[config.mk]
export PLATFORM = ihp-sg13g2
export DESIGN_NAME = uart_cmd_responder
export DESIGN_NICKNAME = d
export VERILOG_FILES = /design/src/rtl/uart_resp_pkg.sv /design/src/rtl/uart_resp_tx_seq.sv /design/src/rtl/uart_cmd_responder.sv
export SDC_FILE = /design/constraint.sdc
export NUM_CORES = 1
export LEC_CHECK = 0
export BUFFER_PORTS_ARGS = -buffer_cell sg13g2_buf_2
export CAP_MARGIN = 20
export CORE_MARGIN = 18
export CORE_UTILIZATION = 52
export DETAILED_ROUTE_END_ITERATION = 16
export PLACE_DENSITY = 0.81
export SYNTH_ARGS = -nofsm -noshare
export SYNTH_HDL_FRONTEND = slang
export SYNTH_SLANG_ARGS = --single-unit
export TNS_END_PERCENT = 50
[constraint.sdc]
create_clock -name clk -period 1.7 [get_ports clk]
set_input_delay 0.34 -clock clk [delete_from_list [all_inputs] [get_ports clk]]
set_output_delay 0.34 -clock clk [all_outputs]
set_load 0.01 [all_outputs]
[src/rtl/uart_resp_pkg.sv]
// Shared constants for the UART command responder: frame sync bytes,
// command and status codes, FSM state encodings and the response frame
// layout. Used by uart_cmd_responder and uart_resp_tx_seq.
package uart_resp_pkg;

   // Frame sync bytes
   localparam logic [7:0] SYNC_CMD  = 8'hA5;
   localparam logic [7:0] SYNC_RESP = 8'h5A;

   // Command codes
   localparam logic [7:0] CMD_WRITE = 8'h01;
   localparam logic [7:0] CMD_READ  = 8'h02;

   // Response status codes
   localparam logic [7:0] STS_OK       = 8'h00;
   localparam logic [7:0] STS_CSUM_ERR = 8'hE1;
   localparam logic [7:0] STS_CMD_ERR  = 8'hE2;

   // Frame parser states
   localparam logic [2:0] ST_HUNT   = 3'd0;
   localparam logic [2:0] ST_CMD    = 3'd1;
   localparam logic [2:0] ST_ADDR   = 3'd2;
   localparam logic [2:0] ST_DATA   = 3'd3;
   localparam logic [2:0] ST_CSUM   = 3'd4;
   localparam logic [2:0] ST_EXEC   = 3'd5;
   localparam logic [2:0] ST_RDWAIT = 3'd6;
   localparam logic [2:0] ST_RESP   = 3'd7;

   // Transmit sequencer phases
   localparam logic [1:0] TX_IDLE = 2'd0;
   localparam logic [1:0] TX_REQ  = 2'd1;
   localparam logic [1:0] TX_WAIT = 2'd2;

   // Response frame, first byte on the wire is 'sync'
   typedef struct packed {
      logic [7:0] sync;
      logic [7:0] status;
      logic [7:0] rdata;
      logic [7:0] chk;
   } resp_t;

   // Build a response frame; the trailer is STATUS^RDATA.
   function automatic resp_t make_resp(input logic [7:0] status,
                                       input logic [7:0] rdata);
      resp_t r;
      r.sync   = SYNC_RESP;
      r.status = status;
      r.rdata  = rdata;
      r.chk    = status ^ rdata;
      return r;
   endfunction

   // Select byte i (0 = first on the wire) of a response frame.
   function automatic logic [7:0] resp_byte(input resp_t r,
                                            input logic [1:0] i);
      logic [7:0] b;
      case (i)
         2'd0:    b = r.sync;
         2'd1:    b = r.status;
         2'd2:    b = r.rdata;
         default: b = r.chk;
      endcase
      return b;
   endfunction

endpackage

[src/rtl/uart_resp_tx_seq.sv]
// Response transmit sequencer: on a start pulse, latches a 4-byte response
// and sends it byte by byte over the tx_start/tx_busy handshake. tx_start is
// held with tx_data until tx_busy is seen high, dropped the next cycle, and
// the next byte is only requested once tx_busy has returned low. 'done' is
// high in the cycle the last byte's tx_busy is seen low.
module uart_resp_tx_seq
   import uart_resp_pkg::*;
(
   input  logic       clk,
   input  logic       reset,
   input  logic       start,
   input  resp_t      resp,
   input  logic       tx_busy,
   output logic [7:0] tx_data,
   output logic       tx_start,
   output logic       done
);

   logic [1:0] phase;
   logic [1:0] idx;
   logic [1:0] idx_nxt;
   resp_t      resp_q;

   assign idx_nxt = idx + 2'd1;

   // Hold the response frame for the bytes after the first.
   // NOTE: resp_q is deliberately left without a reset; it is always loaded on
   // start before any of its bytes are read, so a reset would only add muxing.
   always_ff @(posedge clk) begin
      if (start && phase == TX_IDLE) begin
         resp_q <= resp;
      end
   end

   // Per-byte request/acknowledge handshake with the UART transmitter.
   // NOTE: sequential state uses non-blocking assignments so every flop samples
   // the pre-edge values; blocking here would create order-dependent races.
   always_ff @(posedge clk or posedge reset) begin
      if (reset) begin
         phase    <= TX_IDLE;
         idx      <= 2'd0;
         tx_data  <= 8'h00;
         tx_start <= 1'b0;
      end else begin
         case (phase)
            TX_IDLE: begin
               if (start) begin
                  tx_data  <= resp.sync;
                  tx_start <= 1'b1;
                  idx      <= 2'd0;
                  phase    <= TX_REQ;
               end
            end
            TX_REQ: begin
               if (tx_busy) begin
                  tx_start <= 1'b0;
                  phase    <= TX_WAIT;
               end
            end
            TX_WAIT: begin
               if (!tx_busy) begin
                  if (idx == 2'd3) begin
                     phase <= TX_IDLE;
                  end else begin
                     idx      <= idx_nxt;
                     tx_data  <= resp_byte(resp_q, idx_nxt);
                     tx_start <= 1'b1;
                     phase    <= TX_REQ;
                  end
               end
            end
            default: phase <= TX_IDLE;
         endcase
      end
   end

   assign done = (phase == TX_WAIT) && !tx_busy && (idx == 2'd3);

endmodule

[src/rtl/uart_cmd_responder.sv]
// UART command responder. Parses 5-byte command frames
// (A5, CMD, ADDR, DATA, CMD^ADDR^DATA) from the receive byte stream, performs
// one register write or read, and answers with a 4-byte response frame
// (5A, STATUS, RDATA, STATUS^RDATA) through uart_resp_tx_seq.
// Optional feature: define UART_RESP_TIMEOUT_EN to abandon a partial frame
// after TIMEOUT idle cycles; without it a partial frame waits indefinitely.
module uart_cmd_responder
   import uart_resp_pkg::*;
#(
   parameter int ADDR_W  = 8,
   parameter int TIMEOUT = 5300
) (
   input  logic              clk,
   input  logic              reset,
   input  logic [7:0]        rx_data,
   input  logic              rx_valid,
   input  logic              tx_busy,
   output logic [7:0]        tx_data,
   output logic              tx_start,
   output logic [ADDR_W-1:0] reg_addr,
   output logic [7:0]        reg_wdata,
   output logic              reg_we,
   output logic              reg_re,
   input  logic [7:0]        reg_rdata,
   output logic              busy,
   output logic [7:0]        err_cnt
);

   logic [2:0] state;
   logic       rx_valid_q;
   logic       rx_edge;
   logic [7:0] f_cmd;
   logic [7:0] f_addr;
   logic [7:0] f_data;
   logic [7:0] f_csum;
   logic       csum_ok;
   logic       cmd_ok;
   logic [7:0] status;
   logic [7:0] resp_rdata;
   logic       write_ok;
   logic       read_ok;
   logic       in_frame;
   logic       timeout_hit;
   logic       tx_go;
   logic       tx_done;
   resp_t      resp;

   // A byte counts only on the rising edge of rx_valid.
   assign rx_edge  = rx_valid && !rx_valid_q;
   assign in_frame = (state == ST_CMD) || (state == ST_ADDR) ||
                     (state == ST_DATA) || (state == ST_CSUM);

   // Frame checks; fields are frozen from EXEC until the next frame starts.
   assign csum_ok  = ((f_cmd ^ f_addr ^ f_data) == f_csum);
   assign cmd_ok   = (f_cmd == CMD_WRITE) || (f_cmd == CMD_READ);
   assign write_ok = (status == STS_OK) && (f_cmd == CMD_WRITE);
   assign read_ok  = (status == STS_OK) && (f_cmd == CMD_READ);

   // Status priority: checksum error before unknown command.
   // NOTE: every always_comb output gets a default first so no path leaves it
   // unassigned, which would otherwise infer a latch.
   always_comb begin
      status = STS_OK;
      if (!csum_ok) begin
         status = STS_CSUM_ERR;
      end else if (!cmd_ok) begin
         status = STS_CMD_ERR;
      end
   end

   // Response data: captured read data, echoed write data, or zero on error.
   always_comb begin
      resp_rdata = 8'h00;
      if (state == ST_RDWAIT) begin
         resp_rdata = reg_rdata;
      end else if (status == STS_OK) begin
         resp_rdata = f_data;
      end
   end

   assign resp = make_resp(status, resp_rdata);

   // Launch the response straight out of EXEC, or out of RDWAIT for reads.
   assign tx_go = ((state == ST_EXEC) && !read_ok) || (state == ST_RDWAIT);

   // Bus strobes last exactly the EXEC cycle.
   assign reg_we = (state == ST_EXEC) && write_ok;
   assign reg_re = (state == ST_EXEC) && read_ok;

   // Busy once a frame body is underway, until back in HUNT.
   assign busy = (state != ST_HUNT) && (state != ST_CMD);

`ifdef UART_RESP_TIMEOUT_EN
   localparam int CNT_W = $clog2(TIMEOUT + 1);

   logic [CNT_W-1:0] idle_cnt;

   // Inter-byte idle counter, restarted by each frame byte, parked outside CMD..CSUM.
   always_ff @(posedge clk or posedge reset) begin
      if (reset) begin
         idle_cnt <= '0;
      end else if (!in_frame || rx_edge || timeout_hit) begin
         idle_cnt <= '0;
      end else begin
         idle_cnt <= idle_cnt + 1'b1;
      end
   end

   // A byte arriving in the expiry cycle still counts.
   assign timeout_hit = in_frame && !rx_edge && (idle_cnt == CNT_W'(TIMEOUT));
`else
   // TIMEOUT has no effect in this build; a partial frame waits indefinitely.
   assign timeout_hit = (TIMEOUT < 0);
`endif

   // Frame parser, register access and response control.
   always_ff @(posedge clk or posedge reset) begin
      if (reset) begin
         state      <= ST_HUNT;
         rx_valid_q <= 1'b0;
         f_cmd      <= 8'h00;
         f_addr     <= 8'h00;
         f_data     <= 8'h00;
         f_csum     <= 8'h00;
         reg_addr   <= '0;
         reg_wdata  <= 8'h00;
         err_cnt    <= 8'h00;
      end else begin
         rx_valid_q <= rx_valid;
         if (timeout_hit) begin
            state <= ST_HUNT;
         end else begin
            case (state)
               ST_HUNT: begin
                  if (rx_edge && rx_data == SYNC_CMD) begin
                     state <= ST_CMD;
                  end
               end
               ST_CMD: begin
                  if (rx_edge) begin
                     f_cmd <= rx_data;
                     state <= ST_ADDR;
                  end
               end
               ST_ADDR: begin
                  if (rx_edge) begin
                     f_addr <= rx_data;
                     state  <= ST_DATA;
                  end
               end
               ST_DATA: begin
                  if (rx_edge) begin
                     f_data <= rx_data;
                     state  <= ST_CSUM;
                  end
               end
               ST_CSUM: begin
                  if (rx_edge) begin
                     f_csum    <= rx_data;
                     reg_addr  <= ADDR_W'(f_addr);
                     reg_wdata <= f_data;
                     state     <= ST_EXEC;
                  end
               end
               ST_EXEC: begin
                  if (status != STS_OK && err_cnt != 8'hFF) begin
                     err_cnt <= err_cnt + 8'd1;
                  end
                  state <= read_ok ? ST_RDWAIT : ST_RESP;
               end
               ST_RDWAIT: begin
                  state <= ST_RESP;
               end
               ST_RESP: begin
                  if (tx_done) begin
                     state <= ST_HUNT;
                  end
               end
               default: state <= ST_HUNT;
            endcase
         end
      end
   end

   uart_resp_tx_seq u_tx_seq (
      .clk      (clk),
      .reset    (reset),
      .start    (tx_go),
      .resp     (resp),
      .tx_busy  (tx_busy),
      .tx_data  (tx_data),
      .tx_start (tx_start),
      .done     (tx_done)
   );

endmodule
=== Word level (Yosys, flattened, before mapping) ===
Index checks and enable logic that the tools add are counted.

* RAM bits: 0
* Memories: 0
* Bits in read-only memories: 0
* Register bits after elaboration: 97
* Input bits: 20
* Bits in latches: 0

* Equality and inequality tests: 28
* Reduce and logical (&&, ||, !) cells: 34
* $lt $le $gt $ge: 0
* Add/sub/neg operators: 2
* Mux-type cells: 31
* Bitwise gates (word level): 3
* Shift operators: 0
* Multipliers: 0
* Div/mod/pow operators: 0

{| class="wikitable"
|+ Operators by type and width
! cell !! number
|-
| $mux W8 || 7
|-
| $pmux W3 S8 || 1
|-
| $pmux W8 S3 || 1
|-
| $xor A8 B8 Y8 || 3
|-
| $mux W3 || 6
|-
| $ne A2 B2 Y1 const B || 9
|-
| $pmux W8 S2 || 1
|-
| $eq A3 B3 Y1 const B || 4
|-
| $logic_and A1 B1 Y1 || 12
|-
| $mux W2 || 6
|-
| $reduce_and A2 Y1 || 5
|-
| $add A8 B1 Y8 const B || 1
|-
| $eq A8 B1 Y1 const B || 1
|-
| $eq A8 B2 Y1 const B || 1
|-
| $eq A8 B8 Y1 || 1
|-
| $eq A8 B8 Y1 const B || 1
|-
| $logic_not A8 Y1 || 1
|-
| $ne A8 B8 Y1 const B || 1
|-
| $reduce_bool A8 Y1 || 1
|-
| $eq A2 B2 Y1 const B || 3
|-
| $eq A3 B2 Y1 const B || 2
|-
| $mux W1 || 6
|-
| $pmux W2 S3 || 1
|-
| $reduce_and A6 Y1 || 1
|-
| other kinds (16) || 22
|}

=== Logic depth before layout (Yosys ltp) ===
Gate-level depths: netlist of the first run.

* Depth in word-level cells: 11
* Depth in mapped cells: 9
* Gate-level depth less buffers: 6

=== Cells and area by module ===
A second synthesis of the first run with hierarchy kept.

* Cell total of the unflattened synthesis: 423
* Area total of the unflattened synthesis: 9373.0 um^2

{| class="wikitable"
|+ By module, submodules not included
! module !! instances !! area an instance (um^2) !! cells each
|-
| uart_cmd_responder || 1 || 5305.1 || 252
|-
| uart_resp_tx_seq || 1 || 4067.8 || 171
|}

=== Worst setup path before layout of the first run ===
OpenSTA, ideal clock, no wires.

* Path type: register to register
* Start: register f_cmd[1]
* End: register u_tx_seq.resp_q[7] (netlist name)
* Slack: 374 ps
* Data arrival time: 1207 ps
* Data required time: 1581 ps
* Setup time: 119 ps
* Buffers on the path: 3
* Stages on the path, launching flop included: 10
* Cell sequence: dfrbpq_1 -> xor2_1 -> xnor2_1 -> nand4_1 -> buf_2 -> nor4_2 -> nor2_1 -> buf_4 -> buf_4 -> mux2_1

* Word-level cells in the longest chain between the ends: 10
* Elaborated cells on any way between the ends: 17
* Classes of those cells: eq/ne: 3; mux: 4; bitwise: 3; reduce/logical: 7

{| class="wikitable"
|+ RTL lines
! element !! line !! text
|-
| start: declaration || uart_cmd_responder.sv:32 || <nowiki>logic [7:0] f_cmd;</nowiki>
|-
| start signal: assignment || uart_cmd_responder.sv:141 || <nowiki>f_cmd <= rx_data;</nowiki>
|-
| $xor A8 B8 Y8 (tied with other cells) || uart_cmd_responder.sv:54 || <nowiki>assign csum_ok = ((f_cmd ^ f_addr ^ f_data) == f_csum);</nowiki>
|-
| $xor A8 B8 Y8 or $logic_or A1 B1 Y1 (tied branches) || uart_cmd_responder.sv:54, uart_cmd_responder.sv:55 ||
|-
| $eq A8 B8 Y1 or $mux W8 (tied branches) || uart_cmd_responder.sv:54, uart_cmd_responder.sv:66 ||
|-
| $mux W8 || uart_cmd_responder.sv:64 || <nowiki>if (!csum_ok) begin</nowiki>
|-
| $logic_not A8 Y1 || uart_cmd_responder.sv:57, uart_cmd_responder.sv:76 ||
|-
| $logic_and A1 B1 Y1 || uart_cmd_responder.sv:57 || <nowiki>assign read_ok = (status == STS_OK) && (f_cmd == CMD_READ);</nowiki>
|-
| $logic_not A1 Y1 || uart_cmd_responder.sv:84 || <nowiki>assign tx_go = ((state == ST_EXEC) && !read_ok) || (state == ST_RDWAIT);</nowiki>
|-
| $logic_and A1 B1 Y1 || uart_cmd_responder.sv:84 ||
|-
| $logic_or A1 B1 Y1 || uart_cmd_responder.sv:84 ||
|-
| $logic_and A1 B1 Y1 || uart_resp_tx_seq.sv:30 || <nowiki>if (start && phase == TX_IDLE) begin</nowiki>
|-
| end signal: assignment || uart_resp_tx_seq.sv:31 || <nowiki>resp_q <= resp;</nowiki>
|-
| end: declaration || uart_resp_tx_seq.sv:22 || <nowiki>resp_t resp_q;</nowiki>
|}

Several ways; a longest one is shown, not always the timed one.
A chain may end at the register's enable or synchronous reset.

=== Worst setup path after layout of the first run ===
* Start: register f_cmd[3]
* End: output port reg_we

* Word-level cells in the longest chain between the ends: 7
* Elaborated cells on any way between the ends: 11
* Classes of those cells: eq/ne: 3; mux: 2; bitwise: 2; reduce/logical: 4

{| class="wikitable"
|+ RTL lines
! element !! line !! text
|-
| $xor A8 B8 Y8 (tied with other cells) || uart_cmd_responder.sv:54 ||
|-
| $xor A8 B8 Y8 or $logic_or A1 B1 Y1 (tied branches) || uart_cmd_responder.sv:54, uart_cmd_responder.sv:55 ||
|-
| $eq A8 B8 Y1 or $mux W8 (tied branches) || uart_cmd_responder.sv:54, uart_cmd_responder.sv:66 ||
|-
| $mux W8 || uart_cmd_responder.sv:64 ||
|-
| $logic_not A8 Y1 || uart_cmd_responder.sv:56 || <nowiki>assign write_ok = (status == STS_OK) && (f_cmd == CMD_WRITE);</nowiki>
|-
| $logic_and A1 B1 Y1 (*) || uart_cmd_responder.sv:56 ||
|-
| $logic_and A1 B1 Y1 (*) || uart_cmd_responder.sv:87 || <nowiki>assign reg_we = (state == ST_EXEC) && write_ok;</nowiki>
|-
| end: declaration || uart_cmd_responder.sv:22 || <nowiki>output logic reg_we,</nowiki>
|}

Every way passes the cells marked *; elsewhere a longest branch is shown, timed or not.

==> flow_metrics.tcl, run 1 <==
set metrics [dict create \
    drv.max_cap_violation_count 0 \
    place_hpwl_mm 10.9 \
    nNetsFinal 525 \
    start_util_pct 53.4 \
    worst-r2r-setup-slack_ns 0.10 \
    grt-busiest-layer "Metal2" \
    setup-violations-final 0 \
    gr-usage-metal3_pct 11.9 \
    total_area_of_multi_input_combinational_cells_um2 3340 \
    via_count 3235 \
    totalPowerFinal_w 0.00830 \
    syn_area_um2 7970 \
    design.portCount 56 \
    number_of_hold_violations_in_the_final_report 0 \
    final.min_clock_period_ns 1.67 \
    max_slew.worst_pin.slew_ns 0.462 \
    grt_start_max_net_pins 17 \
    die_area_um2 25500 \
    fillCellCount 716 \
    worst-endpoint-required_ns 1.36 \
    fanout_violations 1 \
    grtUsagemetal2_pct 20.5 \
    clock_latency_ns 0.34 \
    maxSlewViolCount 0 \
    ctsLongestPathBuffers 2 \
    grtUsagemetal4_pct 0.408 \
    core_area_um2 14900 \
    synthesis.instances 395 \
    route.antenna.remaining_nets 0 \
    cts_hold_repair.buffers 0 \
    arrival_time_reported_for_the_critical_path_endpoint_ns 1.33 \
    drive_above_1_share_pct 20.4 \
    share_clk_of_total_power_pct 14.9 \
    max_clock_freq_mhz 599 \
    startpoint_type "register" \
    grt_pass1_vias 3386 \
    peakVddDrop_mv 13.0 \
    ys.warnings.count 1 \
    clock-root-buffer "buf_4" \
    cpMostUsedCell "xnor2_1" \
    setup.worst_path.end_class "output port" \
    min_period_over_period_pct 98.2 \
    final_setup_slack_of_the_worst_path_ns 0.0307 \
    insertedDiodeCount 0 \
    violations "fanout limit" \
    antenna_found_initial 0 \
    clock_tree_from_tritoncts "built" \
    grt_setup_unrepaired "true" \
    drt-initial-drc-count 171 \
    crit_fanout 3 \
    ordered_list_of_cells_on_the_worst_path "xnor2_1 > xnor2_1 > and4_2 > nand2_2 > nor3_2 > buf_2" \
    die_height_um 160 \
    power_leakage_nw 418 \
    post_synthesis_sequential_area_ratio_pct 54.7 \
    p_comb_share_pct 31.7 \
    seq_area_um2 4370 \
    areaGrowthSynthToFinish_pct 15.9 \
    wire_per_inst_um 28.0 \
    netSwitchingPower_w 0.00225 \
    setup_total_negative_slack_ns 0 \
    power_report.internal_total_w 0.00605 \
    seqPwrFrac_pct 53.4 \
    worst-setup-path-type "register to output port" \
    drt-vias-per-instance 6.34 \
    finalNonFillerCells 510 \
    max_stage_delay_ns 0.23 \
    routed_wirelength_mm 14.3 \
    netlist-cell-type-count 29 \
    min_to "rx_valid_q" \
    postSynth.topFlopCell "dfrbpq_1" \
    cts.reportedPaths.clkPinSlew_ns 0.03 \
    preCtsSetupSlack_ns 0.113 \
    cellPowerDensity_nw_per_um2 898 \
    hold_path.class "input pin to register" \
    numPortBuffers 55 \
    horiz_die_dim_um 160 \
    timing.critical_path.slowest_stage_cell "and4_2" \
    swShare_pct 27.1 \
    drc 0 \
    cts_htree_levels 4 \
    ys_seq_elements 89 \
    std_cell_rows 32 \
    numCtsBuffers 17 \
    first_pass_iters 5 \
    worst_slew_margin_rel_pct 81.6 \
    critical_path.reg2reg.startpoint "f_addr[7]" \
    clock_sinks 89 \
    grt_first_pass_wirelength_mm 23.0 \
    overall_overflow_remaining_after_global_route 0 \
    gp_congestion 0.486 \
    fin_hold_ws_ns 0.0969 \
    worstRegToRegCells 9 \
    outcome "finished, violations left" \
    postSynthAreaPerCell_um2 20.2 \
    place_inst 477 \
    endpoint_of_the_most_critical_register_to_register_path "u_tx_seq.tx_data[4]" \
    finClkSkew_ns 0.00572 \
    worst_hold_path.num_cells 1 \
    well_tap_count 0 \
    grt.total_usage_pct 7.92 \
    min_from "rx_valid" \
]
layout make-up:
| type | count | area share, % |
|---|---|---|
| Timing Repair Buffer | 102 | 9.68 |
| Sequential cell | 89 | 47.4 |
| Inverter | 14 | 0.845 |
| Multi-Input combinational cell | 265 | 36.2 |
| Tie cell | 16 | 1.26 |
| Clock buffer | 17 | 4.24 |
| Clock inverter | 7 | 0.412 |
what timing repair did:
action,CTS,global route
endpoints found under the setup margin,2,25
setup buffers,5,4
gates resized for setup,12,6
pin swaps,12,6
cell usage in the layout (no fill, tap or decap), drive strengths merged:
master / instances
nor2b: 5
buf: 119
or2: 1
and4: 3
xnor2: 23
nand2: 21
nand2b: 10
inv: 21
nor3: 12
a221oi: 4
mux2: 67
tiehi: 16
and2: 12
nand3: 13
nor2: 22
dfrbpq: 89
xor2: 9
nand3b: 1
or4: 1
a22oi: 5
a21o: 14
nor4: 13
a21oi: 8
o21ai: 15
nand4: 6
per-layer routing:
metal / share of wire, % / routed length (um) / vias to the layer above
Metal1: - / - / 1658
Metal2: 53 / 7520 / 1475
Metal3: 43 / 6210 / 102
Metal4: 4.0 / 565 / 0
Metal5: 0 / 0 / -
cells in the mapped netlist (all sizes together) (6+ instances only):
master,count,area (um2)
dfrbpq,89,4360
mux2,67,1220
buf,26,229
xnor2,23,334
nor2,22,160
nand2,21,152
o21ai,15,136
a21o,14,178
inv,14,76.2
nand3,13,118
nor4,13,174
and2,12,109
nor3,12,123
nand2b,10,90.7
xor2,9,131
a21oi,8,72.6
nand4,6,65.3
worst max-delay path by stage:
| stage | to | start |
|---|---|---|
| after floorplan | u_tx_seq.resp_q[7] | f_cmd[1] |
| after global placement | u_tx_seq.resp_q[13] | f_data[0] |
| after detailed placement | u_tx_seq.resp_q[5] | f_data[0] |
| after CTS | reg_re | f_cmd[4] |
| after global routing | reg_we | f_addr[1] |
| final | reg_we | f_cmd[3] |
sequential cells by signal, summed over array words and instances (netlist names):
register and count:
f_data 8, f_addr 8, u_tx_seq.idx 2, f_cmd 8, err_cnt 8, u_tx_seq.tx_start 1
reg_addr 8, rx_valid_q 1, f_csum 8, u_tx_seq.resp_q 16, reg_wdata 8, u_tx_seq.phase 2
u_tx_seq.tx_data 8, state 3
stage by stage:
stage                     utilization [%]  cell area [um2]
after floorplan                         -             8080
after global placement               58.1             8680
after detailed placement             58.1             8680
after CTS                            61.5             9180
after global routing                 61.9             9240
final                                61.9             9240
kinds of logic (layout without fill, tap and decap cells):
logic type,after synthesis,in the layout,synth area share (%)
simple gates,120,120,14.0
flops,89,89,54.7
mux,67,67,15.3
compound gates,46,46,6.26
buf+inv,40,140,3.83
xor+xnor,32,32,5.83
other cells,1,16,0.0911
critical path: cells and delay by family (launching register included):
| family | cells | cell delay (ns) |
|---|---|---|
| buffers and inverters | 1 | 0.11 |
| DFF | 1 | 0.21 |
| xor gates and xnor gates | 2 | 0.28 |
| and+or+nand+nor | 3 | 0.40 |
power by group through the flow:
stage          combinational, W  sequential (W)  clock, W
2_1_floorplan           0.00185         0.00432         0
3_3_place_gp            0.00235         0.00441         0
3_5_place_dp            0.00244         0.00444         0
4_1_cts                 0.00254         0.00443   0.00126
5_1_grt                 0.00288         0.00451   0.00135
6_report                0.00263         0.00443   0.00124
Note: power is estimated with default switching activity, not from simulation.
==> run 2, diff against run 1 <==
--- a/config.mk
+++ b/config.mk
@@ -8,10 +8,11 @@
 export BUFFER_PORTS_ARGS = -buffer_cell sg13g2_buf_2
 export CAP_MARGIN = 20
 export CORE_MARGIN = 18
-export CORE_UTILIZATION = 52
+export CORE_UTILIZATION = 63
 export DETAILED_ROUTE_END_ITERATION = 16
-export PLACE_DENSITY = 0.81
+export PLACE_DENSITY = 0.91
 export SYNTH_ARGS = -nofsm -noshare
 export SYNTH_HDL_FRONTEND = slang
+export SYNTH_HIERARCHICAL = 1
 export SYNTH_SLANG_ARGS = --single-unit
 export TNS_END_PERCENT = 50
==> constraint.sdc (replaced) <==
create_clock -name clk -period 2.15 [get_ports clk]
set_input_delay 0.43 -clock clk [delete_from_list [all_inputs] [get_ports clk]]
set_output_delay 0.43 -clock clk [all_outputs]
set_load 0.01 [all_outputs]
==> flow_metrics.tcl, run 2 <==
set metrics [dict create \
    post_synth_xor_area_fraction_pct 5.11 \
    peakVddDrop_mv 12.6 \
    grt_first_pass_wirelength_mm 23.3 \
    post_synthesis_sequential_area_ratio_pct 54.9 \
    grt.total_usage_pct 8.23 \
    max_clock_freq_mhz 488 \
    place_hpwl_mm 11.5 \
    grt_start_max_net_pins 17 \
    cts.reportedPaths.clkPinSlew_ns 0.04 \
    areaGrowthSynthToFinish_pct 13.5 \
    first_pass_iters 4 \
    die_area_um2 25000 \
    endpoint_of_the_most_critical_register_to_register_path "u_tx_seq/resp_q[3]" \
    min_to "rx_valid_q" \
    metal2Wirelength_mm 8.09 \
    min_period_over_period_pct 95.3 \
    number_of_hold_violations_in_the_final_report 0 \
    drv.max_cap_violation_count 0 \
    clock_sinks 105 \
    preCtsSetupSlack_ns 0.181 \
    ys.warnings.count 4 \
    worst_hold_path.num_cells 1 \
    worst-r2r-setup-slack_ns 0.25 \
    wl_metal4_um 491 \
    numCtsBuffers 17 \
    min_from "rx_valid" \
    via_count 3399 \
    largest_reg_flops 32 \
    power_leakage_nw 326 \
    overall_overflow_remaining_after_global_route 0 \
    critical_path.reg2reg.startpoint "f_cmd[0]" \
    postSynth.topFlopCell "dfrbpq_1" \
    insertedDiodeCount 0 \
    nNetsFinal 591 \
    synth_top_cell_area_share_pct 54.9 \
    setup_total_negative_slack_ns 0 \
    hold_path.class "input pin to register" \
    fanout_violations 1 \
    finClkSkew_ns 0.00875 \
    start_util_pct 63.8 \
    antenna_found_initial 0 \
    worst_slew_margin_rel_pct 79.5 \
    gp_congestion 0.510 \
    setup.worst_path.end_class "output port" \
    clock_latency_ns 0.34 \
    regMostFlops "u_tx_seq/resp_q" \
    layout_common_cells "mux2_1, dfrbpq_1, buf_2, buf_1, tiehi" \
    route.antenna.remaining_nets 0 \
    final.min_clock_period_ns 2.05 \
    ys_seq_elements 105 \
    routed.top_layer "Metal5" \
    yosys-mux-area-fraction_pct 20.3 \
    drive_above_1_share_pct 15.8 \
    worst-endpoint-required_ns 1.72 \
    worst-setup-path-type "register to output port" \
    synth_comb_area_leader "multiplexers" \
    outcome "finished, violations left" \
    cts_hold_repair.buffers 0 \
    die_height_um 158 \
    postSynthAreaPerCell_um2 22.2 \
    final_setup_slack_of_the_worst_path_ns 0.101 \
    drt-initial-drc-count 121 \
    startpoint_type "register" \
    violations "fanout limit" \
    routed_wirelength_mm 14.6 \
    cellPowerDensity_nw_per_um2 697 \
    netlist-cell-type-count 34 \
    setup-violations-final 0 \
    ctsLongestPathBuffers 2 \
    commonest_non_fill_non_tap_cell_in_the_layout "mux2_1" \
    cts_htree_levels 4 \
    synthesis.instances 423 \
    synth.area.top_cells "dfrbpq_1, mux2_1, xnor2_1" \
    route.metal3.wl_mm 5.94 \
    core_area_um2 14700 \
    drc 0 \
    drt-vias-per-instance 5.90 \
    horiz_die_dim_um 158 \
    synth_top_cell_by_area "dfrbpq_1" \
    syn_area_um2 9370 \
    clock-root-buffer "buf_4" \
    crit_fanout 6 \
    synthMostInstantiatedCell "dfrbpq_1" \
    well_tap_count 0 \
    synth_compound_area_share_pct 3.35 \
    std_cell_rows 32 \
    design.portCount 56 \
    worstRegToRegCells 11 \
    max_slew.worst_pin.slew_ns 0.515 \
    wire_per_inst_um 25.3 \
    arrival_time_reported_for_the_critical_path_endpoint_ns 1.62 \
    numPortBuffers 55 \
    maxSlewViolCount 0 \
    clock_tree_from_tritoncts "built" \
    post_synth_most_frequent_cells "dfrbpq_1, mux2_1, nand3_1, xnor2_1, nand2_1" \
    synthSimpleGateAreaFrac_pct 11.2 \
    grt_pass1_vias 3586 \
]
run 2: layer usage:
layer / vias to the layer above / global-route usage (%)
Metal4: 2 / 0.185
Metal3: 79 / 12.4
Metal2: 1508 / 21.4
Metal1: 1810 / -
Metal5: - / 0
run 2: area by class of cell:
class                      instances  area, um2
clock inverter                     7       38.1
sequential                       105       5150
tie                               51        370
multi-input combinational        280       3770
clock buffer                      17        392
fill                             599       4050
timing repair buffer              98        813
inverter                          18        103
run 2: critical path: stages (launching register included):
cell	delay, ns
dfrbpq_1	0.22
xnor2_1	0.12
xnor2_1	0.13
nand4_1	0.23
nor2_2	0.15
inv_4	0.05
nand2b_2	0.12
nor4_2	0.15
buf_2	0.13
run 2: where the power goes:
group	switching (W)	internal, W
sequential	0.000416	0.00381
combinational	0.000920	0.00124
clock	0.000457	0.000571
run 2: worst max-delay path by stage:
stage                          from             endpoint  slack [ns]  depth (start not counted)
final                      f_cmd[0]               reg_we        0.10                          8
after global routing      f_addr[3]               reg_we       -0.02                          8
after floorplan               reset           err_cnt[0]        0.46                          1
after detailed placement  f_addr[0]  u_tx_seq/resp_q[16]        0.18                         11
after global placement    f_data[0]  u_tx_seq/resp_q[10]        0.30                         11
after CTS                 f_addr[0]               reg_we        0.04                          8
run 2: stage by stage:
stage	total power (W)	hold slack [ns]	instances	area (um2)	utilization (%)
after floorplan	0.00597	0.291	471	9720	-
after global placement	0.00626	0.277	545	10100	69.0
after detailed placement	0.00638	0.281	545	10100	69.0
after CTS	0.00742	0.174	570	10600	71.9
after global routing	0.00778	0.158	576	10600	72.4
final	0.00742	0.192	576	10600	72.4
run 2: logic make-up (layout without fill, tap and decap cells):
family | Yosys count | after routing
compound gates | 31 | 31
xor+xnor | 33 | 33
mux | 105 | 105
flops | 105 | 105
buf+inv | 35 | 140
simple gates | 111 | 111
other cells | 3 | 51
run 2: repair_timing:
| item | in CTS | in global routing |
|---|---|---|
| gates cloned | 0 | 0 |
| setup buffers | 1 | 6 |
| pin swaps | 1 | 9 |
| setup endpoints to repair | 1 | 2 |
| gates resized for setup | 0 | 7 |
==> run 3, diff against run 2 <==
--- a/config.mk
+++ b/config.mk
@@ -7,10 +7,12 @@
 export LEC_CHECK = 0
 export BUFFER_PORTS_ARGS = -buffer_cell sg13g2_buf_2
 export CAP_MARGIN = 20
+export CELL_PAD_IN_SITES_DETAIL_PLACEMENT = 0
+export CELL_PAD_IN_SITES_GLOBAL_PLACEMENT = 1
 export CORE_MARGIN = 18
-export CORE_UTILIZATION = 63
+export CORE_UTILIZATION = 54
 export DETAILED_ROUTE_END_ITERATION = 16
-export PLACE_DENSITY = 0.91
+export PLACE_DENSITY = 0.92
 export SYNTH_ARGS = -nofsm -noshare
 export SYNTH_HDL_FRONTEND = slang
 export SYNTH_HIERARCHICAL = 1
==> flow_metrics.tcl, run 3 (synthesized netlist as in run 2, its figures left out) <==
set metrics [dict create \
    outcome "finished, violations left" \
    violations "fanout limit" \
    worstRegToRegCells 11 \
    netSwitchingPower_w 0.00179 \
    drt-vias-per-instance 5.82 \
    wl_metal4_um 231 \
    start_util_pct 55.7 \
    cts_htree_levels 4 \
    ctsLongestPathBuffers 2 \
    clock_tree_from_tritoncts "built" \
    routed_wirelength_mm 14.5 \
    share_clk_of_total_power_pct 14.1 \
    p_comb_share_pct 28.7 \
    clock_latency_ns 0.34 \
    worst_slew_margin_rel_pct 81.8 \
    largest_reg_flops 32 \
    grt_pass1_vias 3567 \
    grt.total_usage_pct 7.31 \
    cellPowerDensity_nw_per_um2 699 \
    nNetsFinal 583 \
    max_slew.worst_pin.slew_ns 0.456 \
    setup.worst_path.end_class "output port" \
    crit_fanout 7 \
    hold_path.class "input pin to register" \
    endpoint_of_the_most_critical_register_to_register_path "u_tx_seq/resp_q[29]" \
    first_pass_iters 4 \
    die_height_um 168 \
    worst-r2r-setup-slack_ns 0.23 \
    drv.max_cap_violation_count 0 \
    min_period_over_period_pct 94.1 \
    numCtsBuffers 17 \
    startpoint_type "register" \
    antenna_found_initial 0 \
    setup-violations-final 0 \
    drc 0 \
    fillCellCount 815 \
    insertedDiodeCount 0 \
    final.min_clock_period_ns 2.02 \
    route.antenna.remaining_nets 0 \
    regMostFlops "u_tx_seq/resp_q" \
    via_count 3304 \
    route.metal3.wl_mm 6.01 \
    numPortBuffers 55 \
    grt_start_max_net_pins 17 \
    clock_sinks 105 \
    well_tap_count 0 \
    drive_above_1_share_pct 15.5 \
    horiz_die_dim_um 168 \
    power_report.internal_total_w 0.00560 \
    max_clock_freq_mhz 494 \
    routed.top_layer "Metal4" \
    overall_overflow_remaining_after_global_route 0 \
    peakVddDrop_mv 5.17 \
    grt_first_pass_wirelength_mm 23.4 \
    fanout_violations 1 \
    finClkSkew_ns 0.00749 \
    critical_path.reg2reg.startpoint "f_data[1]" \
    cp-endpoint "reg_we" \
    wire_per_inst_um 25.6 \
    std_cell_rows 34 \
    cts.reportedPaths.clkPinSlew_ns 0.04 \
    power_leakage_nw 457 \
    design.portCount 56 \
    drt-initial-drc-count 201 \
    max_stage_delay_ns 0.23 \
    gp_congestion 0.488 \
    die_area_um2 28100 \
    core_area_um2 16800 \
    setup_crit_start "f_data[1]" \
    cpMostUsedCell "xnor2_1" \
    layout_common_cells "mux2_1, dfrbpq_1, buf_2, tiehi, buf_1" \
    timing.critical_path.slowest_stage_cell "dfrbpq_1" \
    areaGrowthSynthToFinish_pct 12.8 \
    worst-endpoint-required_ns 1.72 \
    clock-root-buffer "buf_4" \
    place_hpwl_mm 11.2 \
    maxSlewViolCount 0 \
    totalPowerFinal_w 0.00739 \
    ordered_list_of_cells_on_the_worst_path "xnor2_1 > xnor2_1 > nand4_1 > nor2_2 > inv_2 > nand2b_1 > nor4_2 > buf_2" \
    metal2Wirelength_mm 8.31 \
    setup_total_negative_slack_ns 0 \
    cts_hold_repair.buffers 0 \
    arrival_time_reported_for_the_critical_path_endpoint_ns 1.59 \
    worst-setup-path-type "register to output port" \
    swShare_pct 24.2 \
    number_of_hold_violations_in_the_final_report 0 \
    seqPwrFrac_pct 57.2 \
]
[run 3: cell count changes in the layout (fill, tap and decap cells not counted), sizes merged]
cell and delta:
buf -8
[run 3: worst min path at each step]
| stage | slack, ns | endpoint | cells after the start | startpoint |
|---|---|---|---|---|
| 4_1_cts | 0.17 | rx_valid_q | 1 | rx_valid |
| 3_3_place_gp | 0.28 | err_cnt[2] | 1 | err_cnt[2] |
| 3_5_place_dp | 0.28 | err_cnt[2] | 1 | err_cnt[2] |
| 5_1_grt | 0.16 | rx_valid_q | 1 | rx_valid |
| 2_1_floorplan | 0.29 | err_cnt[2] | 1 | err_cnt[2] |
| 6_report | 0.18 | rx_valid_q | 1 | rx_valid |
[run 3: timing repair]
action / CTS / global route
setup buffers: 0 / 1
endpoints found under the hold margin: 0 / 0
setup endpoints to repair: 0 / 2
gates resized for setup: 0 / 3
[run 3: worst max-delay path, delay by kind of cell (launching register included)]
| family | cells | cell delay (ns) |
|---|---|---|
| simple gates | 4 | 0.55 |
| xor+xnor | 2 | 0.27 |
| flops | 1 | 0.23 |
| buf+inv | 2 | 0.20 |
[run 3: area by class of cell]
class                           instances  area, um2  share of cell area, %
Clock buffer                           17        392                   3.71
Clock inverter                          7       38.1                  0.361
Inverter                               18       99.8                  0.944
Multi-Input combinational cell        280       3770                   35.7
Sequential cell                       105       5150                   48.7
Tie cell                               51        370                   3.50
Timing Repair Buffer                   90        755                   7.14
[run 3: power groups by stage]
stage	clock, W	sequential, W	combinational [W]
after floorplan	0	0.00417	0.00181
after global placement	0	0.00423	0.00207
after detailed placement	0	0.00426	0.00211
after CTS	0.00107	0.00424	0.00212
after global routing	0.00114	0.00431	0.00233
final	0.00104	0.00423	0.00212
[run 3: stage by stage]
stage               instance area [um2]  util, %  hold WS [ns]  cells  setup slack [ns]
detailed placement                10100     60.1         0.284    543             0.201
global route                      10600     62.8         0.158    568           -0.0122
CTS                               10500     62.6         0.166    567            0.0196
floorplan                          9720        -         0.291    471             0.460
global placement                  10100     60.1         0.285    543             0.234
finish                            10600     62.8         0.184    568             0.127
[run 3: metal layers]
| layer | track usage (%) | up-vias |
|---|---|---|
| Metal3 | 10.7 | 41 |
| Metal1 | - | 1784 |
| Metal4 | 0 | 0 |
| Metal2 | 19.6 | 1479 |
| Metal5 | 0 | - |
